This design was run with modified .lib files in place of the original ASAP7 PDK's. Gate delays, capacitances and power were changed (see the excerpt below), so these are not the results of the original ASAP7. The PDK's .lef, .gds and wire RC files are unchanged.

File: config.mk
export PLATFORM = asap7
export DESIGN_NAME = approx_mul_seq
export DESIGN_NICKNAME = d
export VERILOG_FILES = /design/src/rtl/approx_mul_seq.sv
export SDC_FILE = /design/constraint.sdc
export NUM_CORES = 1
export LEC_CHECK = 0
export BUFFER_PORTS_ARGS = -buffer_cell BUFx2_ASAP7_75t_R
export CAP_MARGIN = 20
export CORE_MARGIN = 1.2
export CORE_UTILIZATION = 34
export CORNER = TC
export DETAILED_ROUTE_END_ITERATION = 12
export SETUP_SLACK_MARGIN = 10.0
export SLEW_MARGIN = 20
export SYNTH_ARGS = -nofsm -noshare
export SYNTH_HDL_FRONTEND = slang
export SYNTH_SLANG_ARGS = --single-unit
export TC_NLDM_LIB_FILES = /design/modified/asap7sc7p5t_AO_RVT_TT_nldm_211120.lib /design/modified/asap7sc7p5t_INVBUF_RVT_TT_nldm_220122.lib /design/modified/asap7sc7p5t_OA_RVT_TT_nldm_211120.lib /design/modified/asap7sc7p5t_SIMPLE_RVT_TT_nldm_211120.lib /design/modified/asap7sc7p5t_SEQ_RVT_TT_nldm_220123.lib
File: constraint.sdc
# times in ps, capacitances in fF
create_clock -name clk -period 848 [get_ports clk]
set_input_delay 127.2 -clock clk [delete_from_list [all_inputs] [get_ports clk]]
set_output_delay 127.2 -clock clk [all_outputs]
set_load 1 [all_outputs]
File: src/rtl/approx_mul_seq.sv
// Sequential shift-add unsigned multiplier, one partial-product row per clock,
// with per-transaction approximate low columns. Optional macro: ZERO_SKIP_EN.
module approx_mul_seq #(
  parameter int unsigned W1          = 8,
  parameter int unsigned W2          = 8,
  parameter int unsigned APPROX_COLS = 6
) (
  input  logic             clk,
  input  logic             rst_n,
  input  logic             in_valid,
  output logic             in_ready,
  input  logic [W1-1:0]    in_a,
  input  logic [W2-1:0]    in_b,
  input  logic             in_approx,
  output logic             out_valid,
  input  logic             out_ready,
  output logic [W1+W2-1:0] out_p
);

  localparam int unsigned PW = W1 + W2;
  localparam int unsigned KW = (W2 > 1) ? $clog2(W2) : 1;

  typedef enum logic [1:0] {IDLE, RUN, DONE} state_t;

  state_t          state, state_d;
  logic [PW-1:0]   acc, acc_d;
  logic [KW-1:0]   k, k_d;
  logic [W1-1:0]   a_q, a_d;
  logic [W2-1:0]   b_q, b_d;
  logic            approx_q, approx_d;
  logic            in_ready_d, out_valid_d;
  logic [PW-1:0]   out_p_d;
  logic [PW-1:0]   row_c;
  logic [PW-1:0]   sum_c;
  logic            last_c;

  // Ripple row adder; low columns use the OR/AND cell when approx is set.
  function automatic logic [PW-1:0] row_add(input logic [PW-1:0] x,
                                            input logic [PW-1:0] y,
                                            input logic          approx);
    logic [PW-1:0] s;
    logic          c;
    s = '0;
    c = 1'b0;
    for (int unsigned i = 0; i < PW; i++) begin
      if (approx && (i < APPROX_COLS)) begin
        s[i] = x[i] | y[i] | c;
        c    = x[i] & y[i] & c;
      end else begin
        s[i] = x[i] ^ y[i] ^ c;
        c    = (x[i] & y[i]) | (c & (x[i] ^ y[i]));
      end
    end
    return s;
  endfunction

  always_comb begin
    row_c  = b_q[k] ? (PW'(a_q) << k) : '0;
    sum_c  = row_add(acc, row_c, approx_q);
    last_c = (k == KW'(W2 - 1));
`ifdef ZERO_SKIP_EN
    // Stop early once no set multiplier bits remain above row k.
    if (((b_q >> k) >> 1) == '0) last_c = 1'b1;
`endif
  end

  always_ff @(posedge clk or negedge rst_n) begin
    if (!rst_n) begin
      state     <= IDLE;
      acc       <= '0;
      k         <= '0;
      a_q       <= '0;
      b_q       <= '0;
      approx_q  <= 1'b0;
      in_ready  <= 1'b1;
      out_valid <= 1'b0;
      out_p     <= '0;
    end else begin
      state     <= state_d;
      acc       <= acc_d;
      k         <= k_d;
      a_q       <= a_d;
      b_q       <= b_d;
      approx_q  <= approx_d;
      in_ready  <= in_ready_d;
      out_valid <= out_valid_d;
      out_p     <= out_p_d;
    end
  end

  // Next-state and next-output logic.
  always_comb begin
    state_d     = state;
    acc_d       = acc;
    k_d         = k;
    a_d         = a_q;
    b_d         = b_q;
    approx_d    = approx_q;
    in_ready_d  = in_ready;
    out_valid_d = out_valid;
    out_p_d     = out_p;
    case (state)
      IDLE: begin
        if (in_valid && in_ready) begin
          a_d        = in_a;
          b_d        = in_b;
          approx_d   = in_approx;
          acc_d      = '0;
          k_d        = '0;
          in_ready_d = 1'b0;
          state_d    = RUN;
        end
      end
      RUN: begin
        acc_d = sum_c;
        k_d   = k + KW'(1);
        if (last_c) begin
          state_d     = DONE;
          out_valid_d = 1'b1;
          out_p_d     = sum_c;
        end
      end
      DONE: begin
        if (out_valid && out_ready) begin
          state_d     = IDLE;
          out_valid_d = 1'b0;
          in_ready_d  = 1'b1;
        end
      end
      default: state_d = IDLE;
    endcase
  end

endmodule

File: asap7_excerpts/config.mk
# Excerpt of asap7/config.mk
# A value set with ?= is a default, which the design's own settings replace.
export DONT_USE_CELLS          = *x1p*_ASAP7* *xp*_ASAP7*
export DONT_USE_CELLS          += SDF* ICG*
export IO_PLACER_H             ?= M4
export IO_PLACER_V             ?= M5
export PLACE_DENSITY ?= 0.60
export MIN_ROUTING_LAYER       ?= M2
export MIN_CLK_ROUTING_LAYER   ?= M4
export MAX_ROUTING_LAYER       ?= M7
File: asap7_excerpts/tech.lef
# Excerpt of asap7/lef/asap7_tech_1x_201209.lef
LAYER M1
  TYPE ROUTING ;
  DIRECTION VERTICAL ;
  PITCH 0.036 ;
  WIDTH 0.018 ;
END M1
LAYER M2
  TYPE ROUTING ;
  DIRECTION HORIZONTAL ;
  WIDTH 0.018 ;
  PITCH 0.045 0.036 ;
END M2
LAYER M3
  TYPE ROUTING ;
  DIRECTION VERTICAL ;
  PITCH 0.036 ;
  WIDTH 0.018 ;
END M3
LAYER M4
  TYPE ROUTING ;
  DIRECTION HORIZONTAL ;
  PITCH 0.048 ;
  WIDTH 0.024 ;
END M4
LAYER M5
  TYPE ROUTING ;
  DIRECTION VERTICAL ;
  PITCH 0.048 ;
  WIDTH 0.024 ;
END M5
LAYER M6
  TYPE ROUTING ;
  DIRECTION HORIZONTAL ;
  PITCH 0.064 ;
  WIDTH 0.032 ;
END M6
LAYER M7
  TYPE ROUTING ;
  DIRECTION VERTICAL ;
  PITCH 0.064 ;
  WIDTH 0.032 ;
  TYPE ROUTING ;
  DIRECTION VERTICAL ;
END M7
# Excerpt of asap7/lef/asap7sc7p5t_28_R_1x_220121a.lef
SITE asap7sc7p5t
  CLASS CORE ;
  SIZE 0.054 BY 0.270 ;
END asap7sc7p5t
File: asap7_excerpts/setRC.tcl
# Excerpt of asap7/setRC.tcl
# kohm/um and fF/um, for estimates until the routed wires are extracted.
set_layer_rc -layer M2 -resistance 4.62311E-02 -capacitance 1.84542E-01
set_layer_rc -layer M3 -resistance 3.63251E-02 -capacitance 1.53955E-01
set_layer_rc -layer M4 -resistance 2.03083E-02 -capacitance 1.89434E-01
set_layer_rc -layer M5 -resistance 1.93005E-02 -capacitance 1.71593E-01
set_layer_rc -layer M6 -resistance 1.18619E-02 -capacitance 1.76146E-01
set_layer_rc -layer M7 -resistance 1.25311E-02 -capacitance 1.47030E-01
set_wire_rc -signal -resistance 3.23151E-02 -capacitance 1.73323E-01
set_wire_rc -clock -resistance 5.13971E-02 -capacitance 1.44549E-01
File: asap7_excerpts/modified/cells.lib
/* modified .lib: these are not the original PDK's values */
/* An excerpt, not the whole library; the values are the modified ones that the flow read. Cells:
   for some kinds of gate, the type with the most instances after synthesis of run 1. Some cells of
   the worst setup path after synthesis of run 1 are included. Some of that path's arcs have their
   delay table, with only the index points near the path's slews and loads. Where several tables fit
   an arc's edges, the slowest sets its delay; tables that set no delay on this path are left out.
   Further tables are examples, with their first few index points only. Units and nominal
   conditions, the same in each file, are given once. Other cells, attributes and tables are
   omitted. */
/* /design/modified/asap7sc7p5t_AO_RVT_TT_nldm_211120.lib (modified) */
library (asap7sc7p5t_AO_RVT_TT_nldm_211120) {
  delay_model : table_lookup;
  capacitive_load_unit (1,ff);
  leakage_power_unit : "1pW";
  time_unit : "1ps";
  voltage_unit : "1V";
  input_threshold_pct_fall : 50;
  input_threshold_pct_rise : 50;
  nom_voltage : 0.7;
  output_threshold_pct_fall : 50;
  output_threshold_pct_rise : 50;
  slew_lower_threshold_pct_fall : 10;
  slew_lower_threshold_pct_rise : 10;
  slew_upper_threshold_pct_fall : 90;
  slew_upper_threshold_pct_rise : 90;
  lu_table_template (delay_template_7x7_x1) {
    variable_1 : input_net_transition;
    variable_2 : total_output_net_capacitance;
  }
  power_lut_template (power_template_7x7_x1) {
    variable_1 : input_transition_time;
    variable_2 : total_output_net_capacitance;
  }
  cell (AO21x1_ASAP7_75t_R) {
    area : 0.08748;
    leakage_power () {
      value : 99.4931;
    }
    pin (Y) {
      direction : output;
      function : "(A1 * A2) + (B)";
      internal_power () {
        related_pin : "B";
        when : "(!A1 * !A2)";
        rise_power (power_template_7x7_x1) {
          index_1 ("5, 10");
          index_2 ("0.72, 1.44, 2.88");
          values ( \
            "0.075804, 0.0788445, 0.0813337", \
            "0.072684, 0.0755528, 0.0781335" \
          );
        }
      }
    }
    pin (A1) {
      direction : input;
      capacitance : 0.494862;
      rise_capacitance : 0.494862;
      fall_capacitance : 0.487256;
    }
    pin (A2) {
      direction : input;
      capacitance : 0.507318;
      rise_capacitance : 0.507318;
      fall_capacitance : 0.506953;
    }
    pin (B) {
      direction : input;
      capacitance : 0.507956;
      rise_capacitance : 0.502414;
      fall_capacitance : 0.507956;
    }
  }
  cell (AOI211x1_ASAP7_75t_R) {
    area : 0.17496;
    pin (Y) {
      direction : output;
      function : "(!A1 * !B * !C) + (!A2 * !B * !C)";
      timing () {
        related_pin : "B";
        timing_sense : negative_unate;
        timing_type : combinational;
        when : "(!A1 * A2 * !C)";
        cell_fall (delay_template_7x7_x1) {
          index_1 ("10, 20");
          index_2 ("2.88, 5.76");
          values ( \
            "14.7385, 22.8231", \
            "17.7346, 25.8167" \
          );
        }
      }
    }
    pin (A1) {
      direction : input;
      capacitance : 0.731003;
      rise_capacitance : 0.723891;
      fall_capacitance : 0.731003;
    }
    pin (A2) {
      direction : input;
      capacitance : 0.805502;
      rise_capacitance : 0.791454;
      fall_capacitance : 0.805502;
    }
    pin (B) {
      direction : input;
      capacitance : 0.783798;
      rise_capacitance : 0.771597;
      fall_capacitance : 0.783798;
    }
    pin (C) {
      direction : input;
      capacitance : 0.858129;
      rise_capacitance : 0.858129;
      fall_capacitance : 0.857524;
    }
  }
}
/* /design/modified/asap7sc7p5t_INVBUF_RVT_TT_nldm_220122.lib (modified) */
library (asap7sc7p5t_INVBUF_RVT_TT_nldm_211120) {
  lu_table_template (delay_template_7x7_x1) {
    variable_1 : input_net_transition;
    variable_2 : total_output_net_capacitance;
  }
  cell (BUFx2_ASAP7_75t_R) {
    area : 0.0729;
    leakage_power () {
      value : 85.9484;
    }
    pin (Y) {
      direction : output;
      function : "A";
      timing () {
        related_pin : "A";
        timing_sense : positive_unate;
        timing_type : combinational;
        cell_rise (delay_template_7x7_x1) {
          index_1 ("5, 10, 20");
          index_2 ("5.76, 11.52");
          values ( \
            "14.3324, 20.5837", \
            "15.3257, 21.5397", \
            "17.029, 23.2415" \
          );
        }
      }
    }
    pin (A) {
      direction : input;
      capacitance : 0.496879;
      rise_capacitance : 0.496879;
      fall_capacitance : 0.496834;
    }
  }
  cell (INVx1_ASAP7_75t_R) {
    area : 0.04374;
    leakage_power () {
      value : 27.1142;
    }
    pin (Y) {
      direction : output;
      function : "!A";
      timing () {
        related_pin : "A";
        timing_sense : negative_unate;
        timing_type : combinational;
        cell_fall (delay_template_7x7_x1) {
          index_1 ("20, 40, 80");
          index_2 ("1.44, 2.88, 5.76");
          values ( \
            "8.15832, 11.225, 16.8952", \
            "10.8718, 14.9958, 21.3799", \
            "14.4679, 20.2499, 28.7569" \
          );
        }
      }
    }
    pin (A) {
      direction : input;
      capacitance : 0.471145;
      rise_capacitance : 0.471145;
      fall_capacitance : 0.470932;
    }
  }
}
/* /design/modified/asap7sc7p5t_OA_RVT_TT_nldm_211120.lib (modified) */
library (asap7sc7p5t_OA_RVT_TT_nldm_211120) {
  lu_table_template (delay_template_7x7_x1) {
    variable_1 : input_net_transition;
    variable_2 : total_output_net_capacitance;
  }
  cell (OA21x2_ASAP7_75t_R) {
    area : 0.10206;
    leakage_power () {
      value : 149.37;
    }
    pin (Y) {
      direction : output;
      function : "(A1 * B) + (A2 * B)";
      timing () {
        related_pin : "B";
        timing_sense : positive_unate;
        timing_type : combinational;
        when : "(A1 * !A2)";
        cell_rise (delay_template_7x7_x1) {
          index_1 ("10, 20");
          index_2 ("1.44, 2.88");
          values ( \
            "16.5194, 19.1661", \
            "18.1673, 20.8098" \
          );
        }
      }
    }
    pin (A1) {
      direction : input;
      capacitance : 0.532497;
      rise_capacitance : 0.525259;
      fall_capacitance : 0.532497;
    }
    pin (A2) {
      direction : input;
      capacitance : 0.561495;
      rise_capacitance : 0.560567;
      fall_capacitance : 0.561495;
    }
    pin (B) {
      direction : input;
      capacitance : 0.549748;
      rise_capacitance : 0.549748;
      fall_capacitance : 0.542507;
    }
  }
}
/* /design/modified/asap7sc7p5t_SIMPLE_RVT_TT_nldm_211120.lib (modified) */
library (asap7sc7p5t_SIMPLE_RVT_TT_nldm_211120) {
  lu_table_template (delay_template_7x7_x1) {
    variable_1 : input_net_transition;
    variable_2 : total_output_net_capacitance;
  }
  power_lut_template (power_template_7x7_x1) {
    variable_1 : input_transition_time;
    variable_2 : total_output_net_capacitance;
  }
  cell (AND2x2_ASAP7_75t_R) {
    area : 0.08748;
    leakage_power () {
      value : 124.322;
    }
    pin (Y) {
      direction : output;
      function : "(A * B)";
      timing () {
        related_pin : "B";
        timing_sense : positive_unate;
        timing_type : combinational;
        cell_fall (delay_template_7x7_x1) {
          index_1 ("5, 10, 20, 40, 80, 160");
          index_2 ("1.44, 2.88, 5.76");
          values ( \
            "15.016, 17.4607, 21.646", \
            "16.3513, 18.8095, 22.9926", \
            "19.2543, 21.6965, 25.8911", \
            "24.3578, 26.8847, 31.0664", \
            "31.546, 34.238, 38.6611", \
            "41.6366, 44.6465, 49.3946" \
          );
        }
      }
      internal_power () {
        related_pin : "B";
        rise_power (power_template_7x7_x1) {
          index_1 ("5, 10");
          index_2 ("1.44, 2.88, 5.76");
          values ( \
            "0.175097, 0.183024, 0.191141", \
            "0.171715, 0.179555, 0.187858" \
          );
        }
      }
    }
    pin (A) {
      direction : input;
      capacitance : 0.401161;
      rise_capacitance : 0.401161;
      fall_capacitance : 0.390185;
    }
    pin (B) {
      direction : input;
      capacitance : 0.436847;
      rise_capacitance : 0.436601;
      fall_capacitance : 0.436847;
    }
  }
  cell (FAx1_ASAP7_75t_R) {
    area : 0.20412;
    leakage_power () {
      value : 159.142;
    }
    pin (CON) {
      direction : output;
      function : "(!A * !B) + (!A * !CI) + (!B * !CI)";
    }
    pin (SN) {
      direction : output;
      function : "(A * B * !CI) + (A * !B * CI) + (!A * B * CI) + (!A * !B * !CI)";
    }
    pin (A) {
      direction : input;
      capacitance : 1.80869;
      rise_capacitance : 1.80506;
      fall_capacitance : 1.80869;
    }
    pin (B) {
      direction : input;
      capacitance : 1.97674;
      rise_capacitance : 1.9759;
      fall_capacitance : 1.97674;
    }
    pin (CI) {
      direction : input;
      capacitance : 1.47952;
      rise_capacitance : 1.47738;
      fall_capacitance : 1.47952;
    }
  }
  cell (MAJx2_ASAP7_75t_R) {
    area : 0.13122;
    pin (Y) {
      direction : output;
      function : "(A * B) + (A * C) + (B * C)";
      timing () {
        related_pin : "B";
        timing_sense : positive_unate;
        timing_type : combinational;
        when : "(A * !C)";
        cell_fall (delay_template_7x7_x1) {
          index_1 ("10, 20");
          index_2 ("1.44, 2.88");
          values ( \
            "22.8199, 25.5073", \
            "24.9943, 27.6952" \
          );
        }
      }
    }
    pin (A) {
      direction : input;
      capacitance : 0.591642;
      rise_capacitance : 0.591281;
      fall_capacitance : 0.591642;
    }
    pin (B) {
      direction : input;
      capacitance : 1.11643;
      rise_capacitance : 1.10758;
      fall_capacitance : 1.11643;
    }
    pin (C) {
      direction : input;
      capacitance : 0.94942;
      rise_capacitance : 0.94942;
      fall_capacitance : 0.948596;
    }
  }
  cell (NAND2x1_ASAP7_75t_R) {
    area : 0.08748;
    leakage_power () {
      value : 59.3031;
    }
    pin (Y) {
      direction : output;
      function : "(!A) + (!B)";
      timing () {
        related_pin : "A";
        timing_sense : negative_unate;
        timing_type : combinational;
        cell_rise (delay_template_7x7_x1) {
          index_1 ("20, 40");
          index_2 ("0.72, 1.44, 2.88");
          values ( \
            "13.8606, 16.504, 21.6375", \
            "18.7717, 22.2819, 28.2878" \
          );
        }
      }
    }
    pin (A) {
      direction : input;
      capacitance : 0.980281;
      rise_capacitance : 0.980281;
      fall_capacitance : 0.944431;
    }
    pin (B) {
      direction : input;
      capacitance : 0.980428;
      rise_capacitance : 0.978955;
      fall_capacitance : 0.980428;
    }
  }
  cell (NOR2x1_ASAP7_75t_R) {
    area : 0.08748;
    leakage_power () {
      value : 64.8296;
    }
    pin (Y) {
      direction : output;
      function : "(!A * !B)";
      timing () {
        related_pin : "A";
        timing_sense : negative_unate;
        timing_type : combinational;
        cell_rise (delay_template_7x7_x1) {
          index_1 ("5, 10, 20");
          index_2 ("0.72, 1.44, 2.88");
          values ( \
            "6.83716, 8.90402, 12.9758", \
            "7.94484, 10.028, 14.1209", \
            "9.70351, 12.0216, 16.1364" \
          );
        }
      }
    }
    pin (A) {
      direction : input;
      capacitance : 0.901224;
      rise_capacitance : 0.867369;
      fall_capacitance : 0.901224;
    }
    pin (B) {
      direction : input;
      capacitance : 0.915462;
      rise_capacitance : 0.915462;
      fall_capacitance : 0.913239;
    }
  }
  cell (OR3x1_ASAP7_75t_R) {
    area : 0.08748;
    leakage_power () {
      value : 110.641;
    }
    pin (Y) {
      direction : output;
      function : "(A) + (B) + (C)";
      timing () {
        related_pin : "A";
        timing_sense : positive_unate;
        timing_type : combinational;
        cell_rise (delay_template_7x7_x1) {
          index_1 ("5, 10, 20");
          index_2 ("0.72, 1.44, 2.88");
          values ( \
            "7.31759, 9.00075, 12.1994", \
            "8.23922, 9.9192, 13.1229", \
            "9.82047, 11.5045, 14.7117" \
          );
        }
      }
    }
    pin (A) {
      direction : input;
      capacitance : 0.437717;
      rise_capacitance : 0.437717;
      fall_capacitance : 0.436165;
    }
    pin (B) {
      direction : input;
      capacitance : 0.409266;
      rise_capacitance : 0.40089;
      fall_capacitance : 0.409266;
    }
    pin (C) {
      direction : input;
      capacitance : 0.409478;
      rise_capacitance : 0.40032;
      fall_capacitance : 0.409478;
    }
  }
  cell (TIEHIx1_ASAP7_75t_R) {
    area : 0.04374;
    leakage_power () {
      value : 0.534868;
    }
    pin (H) {
      direction : output;
      function : "1";
    }
  }
  cell (XNOR2x2_ASAP7_75t_R) {
    area : 0.16038;
    leakage_power () {
      value : 201.056;
    }
    pin (Y) {
      direction : output;
      function : "(A * B) + (!A * !B)";
      timing () {
        related_pin : "A";
        timing_sense : positive_unate;
        timing_type : combinational;
        when : "B";
        cell_rise (delay_template_7x7_x1) {
          index_1 ("5, 10, 20");
          index_2 ("1.44, 2.88");
          values ( \
            "15.6409, 18.2805", \
            "16.4655, 19.1048", \
            "18.0713, 20.7018" \
          );
        }
      }
    }
    pin (A) {
      direction : input;
      capacitance : 0.671132;
      rise_capacitance : 0.668191;
      fall_capacitance : 0.671132;
    }
    pin (B) {
      direction : input;
      capacitance : 0.64884;
      rise_capacitance : 0.64884;
      fall_capacitance : 0.576681;
    }
  }
}
/* /design/modified/asap7sc7p5t_SEQ_RVT_TT_nldm_220123.lib (modified) */
library (asap7sc7p5t_SEQ_RVT_TT_nldm_220123) {
  lu_table_template (delay_template_7x7) {
    variable_1 : input_net_transition;
    variable_2 : total_output_net_capacitance;
  }
  power_lut_template (passive_power_template_7x1) {
    variable_1 : input_transition_time;
  }
  cell (DFFASRHQNx1_ASAP7_75t_R) {
    area : 0.37908;
    leakage_power () {
      value : 213.531;
    }
    pin (QN) {
      direction : output;
      function : "IQN";
      timing () {
        related_pin : "CLK";
        timing_sense : non_unate;
        timing_type : rising_edge;
        cell_fall (delay_template_7x7) {
          index_1 ("5, 10");
          index_2 ("1.44, 2.88, 5.76");
          values ( \
            "31.3918, 36.2967, 43.5485", \
            "32.3233, 37.2305, 44.4822" \
          );
        }
      }
    }
    pin (CLK) {
      direction : input;
      capacitance : 0.379577;
      rise_capacitance : 0.379577;
      fall_capacitance : 0.378099;
      internal_power () {
        when : "(!D * !RESETN * !SETN * !QN)";
        rise_power (passive_power_template_7x1) {
          index_1 ("5, 10");
          values ( \
            "0.261674, 0.258826" \
          );
        }
      }
    }
    pin (D) {
      direction : input;
      capacitance : 0.460577;
      rise_capacitance : 0.460577;
      fall_capacitance : 0.458179;
    }
    pin (RESETN) {
      direction : input;
      capacitance : 0.606628;
      rise_capacitance : 0.606628;
      fall_capacitance : 0.604606;
    }
    pin (SETN) {
      direction : input;
      capacitance : 0.885149;
      rise_capacitance : 0.883337;
      fall_capacitance : 0.885149;
    }
    ff (IQN,IQNN) {
      clear : "!SETN";
      clocked_on : "CLK";
      next_state : "!D";
      preset : "!RESETN";
    }
  }
}
Results with the modified .lib:
* Cells and area after synthesis of run 1, for the excerpt's cell types
** Instances and area
- INVx1 :: number 58, total area 2.537 um^2
- DFFASRHQNx1 :: number 56, total area 21.228 um^2
- AO21x1 :: number 34, total area 2.974 um^2
- AND2x2 :: number 31, total area 2.712 um^2
- NAND2x1 :: number 26, total area 2.274 um^2
- OA21x2 :: number 24, total area 2.449 um^2
- BUFx2 :: number 19, total area 1.385 um^2
- NOR2x1 :: number 17, total area 1.487 um^2
- OR3x1 :: number 12, total area 1.050 um^2
- FAx1 :: number 11, total area 2.245 um^2
- AOI211x1 :: number 4, total area 0.700 um^2
- MAJx2 :: number 2, total area 0.262 um^2
- XNOR2x2 :: number 1, total area 0.160 um^2
- TIEHIx1 :: number 1, total area 0.044 um^2
- types not in the excerpt (29) :: number 97, total area 12.320 um^2
- all cells :: number 393, total area 53.829 um^2

* Cell delays on the worst setup path before layout of run 1
OpenSTA, ideal clock, no wires.
** Launch
- Kind :: reg2reg
- Clock arrival at the launching flip-flop :: 0.0 ps
** Arcs
- DFFASRHQNx1 :: timing arc CLK->QN, transitions rise->fall, input transition 0.0 ps, load capacitance 5.24 fF, cell delay 41.3 ps
- INVx2 :: timing arc A->Y, transitions fall->rise, input transition 28.7 ps, load capacitance 2.27 fF, cell delay 9.3 ps
- BUFx2 :: timing arc A->Y, transitions rise->rise, input transition 10.5 ps, load capacitance 6.48 fF, cell delay 16.2 ps
- AOI211x1 :: timing arc B->Y, transitions rise->fall, input transition 17.3 ps, load capacitance 2.98 fF, cell delay 17.2 ps
- AND2x2 :: timing arc B->Y, transitions fall->fall, input transition 41.6 ps, load capacitance 0.51 fF, cell delay 23.0 ps
- AO21x1 :: timing arc B->Y, transitions fall->fall, input transition 6.3 ps, load capacitance 0.51 fF, cell delay 17.4 ps
- AO21x1 :: timing arc A2->Y, transitions fall->fall, input transition 7.4 ps, load capacitance 0.44 fF, cell delay 15.8 ps
- AND2x2 :: timing arc B->Y, transitions fall->fall, input transition 7.0 ps, load capacitance 1.48 fF, cell delay 15.6 ps
- FAx1 :: timing arc CI->CON, transitions fall->rise, input transition 8.0 ps, load capacitance 1.79 fF, cell delay 21.3 ps
- INVx1 :: timing arc A->Y, transitions rise->fall, input transition 38.7 ps, load capacitance 3.02 fF, cell delay 15.0 ps
- MAJx2 :: timing arc B->Y, transitions fall->fall, input transition 17.3 ps, load capacitance 0.44 fF, cell delay 22.5 ps
- AND2x2 :: timing arc B->Y, transitions fall->fall, input transition 6.8 ps, load capacitance 1.48 fF, cell delay 15.6 ps
- [... 10 more ...]
- INVx1 :: timing arc A->Y, transitions rise->fall, input transition 23.2 ps, load capacitance 1.48 fF, cell delay 8.7 ps
- FAx1 :: timing arc CI->CON, transitions fall->rise, input transition 9.5 ps, load capacitance 0.47 fF, cell delay 13.6 ps
- INVx1 :: timing arc A->Y, transitions rise->fall, input transition 23.2 ps, load capacitance 1.48 fF, cell delay 8.7 ps
- FAx1 :: timing arc CI->CON, transitions fall->rise, input transition 9.5 ps, load capacitance 0.47 fF, cell delay 13.6 ps
- INVx1 :: timing arc A->Y, transitions rise->fall, input transition 23.2 ps, load capacitance 1.48 fF, cell delay 8.7 ps
- FAx1 :: timing arc CI->CON, transitions fall->rise, input transition 9.5 ps, load capacitance 0.47 fF, cell delay 13.6 ps
- INVx1 :: timing arc A->Y, transitions rise->fall, input transition 23.2 ps, load capacitance 1.48 fF, cell delay 8.7 ps
- FAx1 :: timing arc CI->CON, transitions fall->rise, input transition 9.5 ps, load capacitance 0.47 fF, cell delay 13.6 ps
- INVx1 :: timing arc A->Y, transitions rise->fall, input transition 23.2 ps, load capacitance 1.98 fF, cell delay 9.8 ps
- FAx1 :: timing arc B->SN, transitions fall->fall, input transition 11.2 ps, load capacitance 1.97 fF, cell delay 47.7 ps
- NAND2x1 :: timing arc A->Y, transitions fall->rise, input transition 35.8 ps, load capacitance 0.55 fF, cell delay 17.0 ps
- OA21x2 :: timing arc B->Y, transitions rise->rise, input transition 16.4 ps, load capacitance 0.46 fF, cell delay 15.8 ps
** At the end point
- Arrival time :: 561.4 ps
- Required time :: 838.1 ps
- Setup slack :: 276.7 ps

Results with the modified .lib:
==> results of run 1 <==
## sequential cells by signal (all words and copies together), names as in the netlist
signal,cells
out_valid,1
k,3
b_q,8
state,2
out_p,16
acc,16
approx_q,1
in_ready,1
a_q,8
## final cells by class
class | count | area, sq um
inverters | 60 | 2.65
clock buffers | 5 | 0.510
well taps | 92 | 2.68
multi-input cells | 248 | 27.2
clock inverters | 2 | 0.146
flip-flops and latches | 56 | 21.2
repair buffers | 38 | 2.77
tie cells | 56 | 2.45
fillers | 805 | 96.0
## worst reg2reg max path, delay by kind of cell, from the launching register on
kind	cells	stage delay, ps
AOI/OAI and AO/OA	3	85
DFF	1	68
and+or+nand+nor	4	71
adders and majority gates	13	279
buffers and inverters	11	133
## per-layer routing
layer | GRT usage | up-vias
M2 | 0.134 | 2059
M1 | - | 1367
M7 | 0 | -
M4 | 0.0204 | 22
M3 | 0.109 | 169
M6 | 0 | 0
M5 | 0.0154 | 0
## power breakdown
| group | leakage (nW) | switching [mW] | internal, mW |
|---|---|---|---|
| logic | 21.7 | 0.173 | 0.124 |
| clock network | 0.457 | 0.0219 | 0.0108 |
| registers | 7.06 | 0.0370 | 0.129 |
## cells in the mapped netlist
master and number:
BUFx2 19, AO22x1 1, AO32x1 1, XOR2x2 1, AO22x2 1, NOR2x1 17
NAND2x1 26, OR4x1 2, AND3x1 13, OAI21x1 7, DFFASRHQNx1 56, OA21x2 24
AND2x2 31, NAND2x2 1, AOI22x1 1, AO31x2 2, OR3x1 12, AND4x2 1
INVx2 2, AO21x2 1, BUFx6f 6, AO21x1 34, FAx1 11, OA211x2 12
BUFx12f 1, AND4x1 3, AND2x4 1, MAJx2 2, NAND3x1 1, INVx1 58
AOI221x1 1, OR5x1 2, AO221x1 2, AOI211x1 4, OAI22x1 13, OA22x2 1
TIEHIx1 1, AOI21x1 8, AO211x2 4, AND5x1 1, XNOR2x2 1, BUFx3 2
OR2x2 5
## stage by stage
stage,worst slack [ps],instance area (sq um)
2_1_floorplan,277,56.2
3_3_place_gp,221,59.0
3_5_place_dp,205,59.0
4_1_cts,201,59.6
5_1_grt,167,59.6
6_report,202,59.6
## final timing paths
path                       slack [ps]  cells past startpoint         to
max in group asynchronous         692                      1    acc[12]
min in group asynchronous         113                      1   out_p[5]
min                                30                      1   out_p[2]
max                               202                     31  out_p[14]
max reg2reg                       202                     31  out_p[14]
min reg2reg                        30                      1   out_p[2]
## cell usage in the layout (no fill, tap or decap), drive strengths merged, types with 7 or more instances in the layout
cell type,count
INV,62
DFFASRHQN,56
TIEHI,56
BUF,43
AO21,35
AND2,32
NAND2,27
OA21,24
NOR2,17
AND3,13
OAI22,13
OA211,12
OR3,12
FA,11
AOI21,8
OAI21,7
## cell families (layout without fill, tap and decap cells)
group / Yosys count / after routing / share of synthesized area
compound gates: 117 / 117 / 0.257
xor+xnor: 2 / 2 / 0.00596
fa+ha+maj: 13 / 13 / 0.0466
buf+inv: 88 / 105 / 0.0994
flops: 56 / 56 / 0.394
other cells: 1 / 56 / 0.000813
simple gates: 116 / 116 / 0.196
==> impl_metrics.tcl, run 1 <==
set metrics [dict create \
    synth_top_area_share 0.394 \
    status "complete, no violations" \
    worstSetupPathType "flip-flop to flip-flop" \
    postCtsSetupRepairBufs 0 \
    overflow 0 \
    cts_tree "done" \
    wl_mm 1.02 \
    start_kind "flip-flop" \
    initial_core_util 0.346 \
    core_sq_um 156 \
    ys_warn_count 1 \
    tns_ps 0 \
    hold_start "out_p[2]" \
    drt_iter0_markers 83 \
    final_nets 497 \
    crit_top_cell "FAx1" \
    netlist_top_cells_area "DFFASRHQNx1 (39%), AO21x1 (5.5%), AND2x2 (5.0%), INVx1 (4.7%), OA21x2 (4.6%)" \
    skew_ps 3.65 \
    num_io_pins 39 \
    grt_max_degree 57 \
    drt_pass1_iterations 4 \
    crit_slowest_cell "DFFASRHQNx1" \
    clk_latency_ps 33 \
    finalCritPeriodShare 0.762 \
    wl_m2_microns 428 \
    cp.required_ps 869 \
    dieWidth_microns 15.0 \
    crit_start "k[1]" \
    cpLargestDelayFamily "adder cells" \
    cts-root-buf "BUFx4" \
    synth.avg_cell_area_sq_um 0.137 \
    dieArea_sq_um 224 \
    via_per_inst 6.49 \
    crit_fanout 24 \
    total_leakage_power_nw 29.2 \
    hpwl_microns 754 \
    gp_congestion 0.571 \
    ant_nets 0 \
    r2r_start "k[1]" \
    vdd.ir_drop.worst_mv 1.43 \
    ys_ff_latch 56 \
    fp-row-count 46 \
    top_layer "M5" \
    critPathMaxStageDelay_ps 68 \
    rsz0062_at_grt "no" \
    grt_pass1_wl_mm 1.66 \
    path_clk_slew_ps 15 \
    syn_area_sq_um 53.8 \
    drc 0 \
    maxSlewHeadroom 0.307 \
    die_y_microns 15.0 \
    port_buffers 38 \
    power.density_nw_per_um2 8300 \
    worstMarginPinSlew_ps 222 \
    cts_inserted_buffers 5 \
    yosysSeqAreaShare 0.394 \
    grt_pass1_vias 3277 \
    clock_sinks 56 \
    cts_resized 0 \
    hold_viol 0 \
    ctsHtreeMaxLevel 2 \
    drt-wirelength-per-cell_microns 1.84 \
    hold_path.class "flip-flop to flip-flop" \
    cap_violations 0 \
    cp_num_buf_inv 11 \
    post-route-min-period_ps 646 \
    crit_arrival_ps 667 \
    layout-drive-gt1-share 0.290 \
    wl_m3_microns 498 \
    yosys.area.top_type "DFFASRHQNx1" \
    dp.cells 550 \
    syn2layout_area_growth_pct 10.8 \
    p_total_uw 495 \
    fmax_ghz 1.55 \
    vias 3617 \
    drv_slew 0 \
    cts.path.max_buffers 2 \
    synth_cell_types 43 \
    postCtsHoldBufs 0 \
    n_antenna_cell 0 \
    track_usage 0.0571 \
    syn_inst 393 \
    finish.utilization 0.383 \
    fin_hold_ws_ps 30.5 \
    setup_violations 0 \
    final_cells 557 \
    cp-end-kind "flip-flop" \
    m4_length_microns 70 \
]
No activity file was read; power rests on OpenSTA's default activity.
==> inputs of run 2 (changes only) <==
Clock period 848 ps to 567 ps, I/O delays scaled along.
Results with the modified .lib:
==> run 2 against run 1 <==
Via count is 1.9% higher. Critical path depth is 2 higher. Die area unchanged. Sequential power rose by 40%. Global-route usage fell by 0.095 points. Wire length fell by 1.9%. Sequential share of layout area is 1.2 points lower. Largest cell class unchanged. Final area is 3.6% higher. Hold slack got worse by 0.48 ps.
==> impl_metrics.tcl, run 2 (synthesis gave the netlist of run 1 again) <==
set metrics [dict create \
    regArea_sq_um 21.2 \
    cts_tree "done" \
    finalCritPeriodShare 0.957 \
    wl_mm 1.01 \
    critPathMaxStageDelay_ps 41 \
    rsz0062_at_grt "yes" \
    grt_pass1_wl_mm 1.65 \
    cpLargestDelayFamily "adder cells" \
    cp-end-kind "flip-flop" \
    skew_ps 2.63 \
    power.density_nw_per_um2 12600 \
    fmax_ghz 1.84 \
    placed_area_sq_um 60.0 \
    ant_nets 0 \
    path_clk_slew_ps 14 \
    cts.path.max_buffers 2 \
    cts_inserted_buffers 5 \
    core_sq_um 156 \
    fillers 759 \
    finish.utilization 0.397 \
    ctsHtreeMaxLevel 2 \
    port_buffers 38 \
    maxSlewHeadroom 0.327 \
    clk_latency_ps 32 \
    worstMarginPinSlew_ps 215 \
    fp-row-count 46 \
    final_common_cell "INVx1" \
    reg_top3 "acc (16), out_p (16)" \
    initial_core_util 0.346 \
    hpwl_microns 765 \
    crit_arrival_ps 564 \
    grt_max_degree 57 \
    hold_viol 0 \
    total_leakage_power_nw 31.4 \
    crit_fanout 6 \
    die_y_microns 15.0 \
    drt_iter0_markers 81 \
    gp_congestion 0.542 \
    final_cell_mix "INVx1 (58), DFFASRHQNx1 (56), TIEHIx1 (56)" \
    dieArea_sq_um 224 \
    dieWidth_microns 15.0 \
    drc 0 \
    drt-wirelength-per-cell_microns 1.74 \
    hold_path.class "flip-flop to flip-flop" \
    drv_slew 0 \
    syn2layout_area_growth_pct 14.8 \
    num_io_pins 39 \
    crit_start "k[0]" \
    start_kind "flip-flop" \
    final_nets 515 \
    overflow 0 \
    postCtsHoldBufs 0 \
    status "complete, no violations" \
    vdd.ir_drop.worst_mv 3.08 \
    setup_violations 0 \
    r2r_start "k[0]" \
    crit_slowest_cell "DFFASRHQNx1" \
    multi_input_area_sq_um 27.5 \
    cap_violations 0 \
    cp_num_buf_inv 10 \
    crit_top_cell "FAx1" \
    drt_pass1_iterations 4 \
    cts-root-buf "BUFx4" \
    worstSetupPathType "flip-flop to flip-flop" \
    clock_sinks 56 \
    grt_pass1_vias 3404 \
    cp.required_ps 588 \
    via_per_inst 6.40 \
    post-route-min-period_ps 543 \
    n_antenna_cell 0 \
    p_total_uw 781 \
    vias 3687 \
    stdcell_area_sq_um 61.8 \
    layout-drive-gt1-share 0.324 \
    track_usage 0.0561 \
    hold_start "acc[4]" \
]
run 2: final timing paths:
kind / slack (ps) / endpoint / cells after the start
min in group asynchronous: 78 / state[1] / 1
max: 24 / out_p[14] / 33
max reg2reg: 24 / out_p[14] / 33
max in group asynchronous: 459 / in_ready / 1
min reg2reg: 30 / acc[4] / 1
min: 30 / acc[4] / 1
run 2: final cells by class:
class	instances	share of cell area
tie	56	0.0396
inverter	60	0.0432
timing repair buffer	56	0.0722
multi-input combinational	248	0.445
clock inverter	2	0.00189
tap	92	0.0434
clock buffer	6	0.0116
sequential	56	0.344
run 2: where the power goes:
group	leakage [nW]	internal [mW]	switching, mW
clock	0.624	0.0224	0.0319
sequential	7.06	0.192	0.0397
combinational	23.7	0.214	0.281
run 2: worst reg2reg max path, delay by kind of cell, from the launching register on:
kind	cells	stage delay (ps)
fa+ha+maj	13	245
buf+inv	10	99
simple gates	6	84
compound gates	4	64
flops	1	41
run 2: what timing repair did:
| action | 4_1_cts | 5_1_grt |
|---|---|---|
| resized for setup | 1 | 6 |
| setup buffers | 2 | 6 |
| endpoints found under the setup margin | 1 | 5 |
| pin swaps | 1 | 12 |
run 2: metrics by stage:
stage	setup TNS, ps	cells	setup slack, ps	hold slack (ps)
global placement	0	560	8.95	30.3
finish	0	576	24.1	30.0
CTS	0	570	11.6	30.3
detailed placement	-0.464	560	-0.464	30.2
floorplan	0	448	4.67	28.9
global route	-3.94	576	-2.37	30.8
run 2: routing by layer:
layer	track usage	wire [microns]
M2	0.133	421
M3	0.108	491
M4	0.0185	69
M5	0.0140	22
M6	0	0
M7	0	0
==> inputs of run 3 (changes only) <==
Settings changed: ABC_AREA set to 1.
Results with the modified .lib:
==> run 3 against run 2 <==
Wire length down 19%. Via count shrank 14%. Core utilization decreased by 0.47 points. Final cell count is 6.3% lower. Synthesized cell count down 3.6%. Clock power decreased by 3.7%. Count of clock-buffer cells in the layout unchanged. Fmax rose by 8.9%. Non-clock buffer count decreased by 16. Critical path depth stayed put. Largest power group is now sequential cells.
==> impl_metrics.tcl, run 3 <==
set metrics [dict create \
    ys.flop_type "DFFASRHQNx1" \
    rsz0062_at_grt "no" \
    yosysMostFrequentCell "INVx1" \
    finalCritPeriodShare 0.879 \
    worstMarginPinSlew_ps 226 \
    status "complete, no violations" \
    cts_inserted_buffers 5 \
    cts-root-buf "BUFx4" \
    worstSetupPathType "flip-flop to flip-flop" \
    cts.path.max_buffers 2 \
    cts_tree "done" \
    drt_iter0_markers 53 \
    async_flop_share 1.00 \
    fillers 758 \
    total_leakage_power_nw 35.7 \
    ys_warn_count 1 \
    skew_ps 2.50 \
    maxSlewHeadroom 0.295 \
    regArea_sq_um 21.2 \
    synth.avg_cell_area_sq_um 0.131 \
    track_usage 0.0495 \
    die_y_microns 14.5 \
    postCtsSetupRepairBufs 0 \
    num_io_pins 39 \
    ant_nets 0 \
    final_common_cell "INVx1" \
    stdcell_area_sq_um 55.9 \
    power_frac_seq 0.568 \
    finish.utilization 0.392 \
    gp_congestion 0.544 \
    clock_sinks 56 \
    clk_latency_ps 31 \
    drv_slew 0 \
    critPathMaxStageDelay_ps 29 \
    final_cell_mix "INVx1 (72), NOR2x1 (66), DFFASRHQNx1 (56), TIEHIx1 (56), AO21x1 (39)" \
    vdd.ir_drop.worst_mv 0.896 \
    n_antenna_cell 0 \
    cp.required_ps 593 \
    wl_m3_microns 385 \
    drc 0 \
    hpwl_microns 614 \
    drt_pass1_iterations 3 \
    yosys.area.top_type "DFFASRHQNx1" \
    crit_slowest_cell "DFFASRHQNx1" \
    wl_microns 811 \
    ctsHtreeMaxLevel 2 \
    syn_inst 379 \
    overflow 0 \
    syn2layout_area_growth_pct 12.7 \
    path_clk_slew_ps 15 \
    fmax_ghz 2.01 \
    postCtsHoldBufs 0 \
    power.density_nw_per_um2 2430 \
    internal_power_uw 101 \
    final_nets 484 \
    comb_power_share 0.047 \
    crit_arrival_ps 524 \
    m4_length_microns 54 \
    hold_viol 0 \
    placed_area_sq_um 55.1 \
    reg_top3 "acc (16), out_p (16)" \
    initial_core_util 0.348 \
    yosysSeqAreaShare 0.428 \
    synthTopCellsByCount "INVx1 (71), NOR2x1 (66), DFFASRHQNx1 (56), AO21x1 (39), BUFx2 (25)" \
    layout-drive-gt1-share 0.153 \
    cts_resized 0 \
    dieArea_sq_um 210 \
    crit_top_cell "FAx1" \
    post-route-min-period_ps 498 \
    p_sw_frac 0.259 \
    grt_pass1_wl_mm 1.38 \
    setup_violations 0 \
    crit_fanout 15 \
    hold_path.class "flip-flop to flip-flop" \
    grt_max_degree 57 \
    synth_top_area_share 0.428 \
    core_sq_um 142 \
    pwr-share-clk 0.385 \
    drt-wirelength-per-cell_microns 1.50 \
    multi_input_area_sq_um 22.6 \
    ys_ff_latch 56 \
    grt_pass1_vias 2953 \
    wl_m2_microns 347 \
    start_kind "flip-flop" \
    cap_violations 0 \
    vias 3164 \
    syn_area_sq_um 49.6 \
    netlist_top_cells_area "DFFASRHQNx1 (43%), NOR2x1 (12%), AO21x1 (6.9%), INVx1 (6.3%), OAI21x1 (5.6%)" \
    dieWidth_microns 14.5 \
    fp-row-count 44 \
    cp-end-kind "flip-flop" \
    via_per_inst 5.86 \
    p_switching_uw 35.2 \
    tns_ps 0 \
    synth_cell_types 27 \
    port_buffers 38 \
]
[run 3: cell count changes in the layout (fill, tap and decap cells not counted), sizes merged, moves of 11 or more]
cell,before,now
OA211,12,0
AO32,1,12
OA21,24,6
OAI21,7,24
AND2,32,4
NOR2,17,68
INV,62,75
BUF,62,46
NAND2,27,15
[run 3: final cells by class]
class / instances / area share
Multi-Input combinational cell: 219 / 0.404
Sequential cell: 56 / 0.380
Inverter: 74 / 0.0597
Timing Repair Buffer: 40 / 0.0527
Tap cell: 88 / 0.0459
Tie cell: 56 / 0.0438
Clock buffer: 6 / 0.0128
Clock inverter: 1 / 0.000783
[run 3: metal layers]
layer | vias to the layer above | global-route usage | part of all wire
M2 | 1783 | 0.116 | 0.43
M5 | 0 | 0.0143 | 0.028
M4 | 21 | 0.0162 | 0.067
M1 | 1239 | - | -
M7 | - | 0 | 0
M3 | 121 | 0.0953 | 0.47
M6 | 0 | 0 | 0
[run 3: final timing paths]
kind / start / endpoint / slack, ps / depth (start not counted)
max: k[1] / acc[15] / 69 / 33
min: acc[2] / acc[2] / 32 / 1
max reg2reg: k[1] / acc[15] / 69 / 33
min reg2reg: acc[2] / acc[2] / 32 / 1
max in group asynchronous: rst_n / in_ready / 444 / 1
min in group asynchronous: rst_n / out_p[9] / 78 / 1
[run 3: power groups by stage]
| stage | Sequential [mW] | Combinational, mW | Clock (mW) |
|---|---|---|---|
| after global routing | 0.0771 | 0.00718 | 0.0571 |
| after floorplan | 0.0791 | 0.00228 | 0 |
| after CTS | 0.0773 | 0.00644 | 0.0537 |
| after global placement | 0.0791 | 0.00640 | 0 |
| after detailed placement | 0.0791 | 0.00645 | 0 |
| final | 0.0773 | 0.00640 | 0.0523 |
[run 3: metrics by stage]
step / power [mW] / std cells / worst slack [ps] / hold WS [ps]
after global routing: 0.141 / 540 / 42.6 / 32.9
after floorplan: 0.0814 / 434 / 85.5 / 29.6
after detailed placement: 0.0855 / 533 / 67.7 / 31.3
after global placement: 0.0855 / 533 / 71.9 / 31.0
after CTS: 0.137 / 540 / 65.3 / 31.3
final: 0.136 / 540 / 68.7 / 31.5
[run 3: critical path: cells and delay by family (launching register included)]
| family | cells | cell delay (ps) |
|---|---|---|
| DFF | 1 | 29 |
| AOI/OAI and AO/OA | 6 | 98 |
| and+or+nand+nor | 4 | 48 |
| adders and majority gates | 11 | 163 |
| buffers and inverters | 10 | 106 |
| xor gates and xnor gates | 2 | 47 |
[run 3: logic make-up after synthesis]
logic type / Yosys count / share of synthesized area
AND/OR/NAND/NOR: 111 / 0.200
AO/OA/AOI/OAI: 92 / 0.194
flip-flops: 56 / 0.428
XOR/XNOR: 5 / 0.0165
buffers and inverters: 103 / 0.115
other: 1 / 0.000882
adder cells (fa/ha/maj): 11 / 0.0453
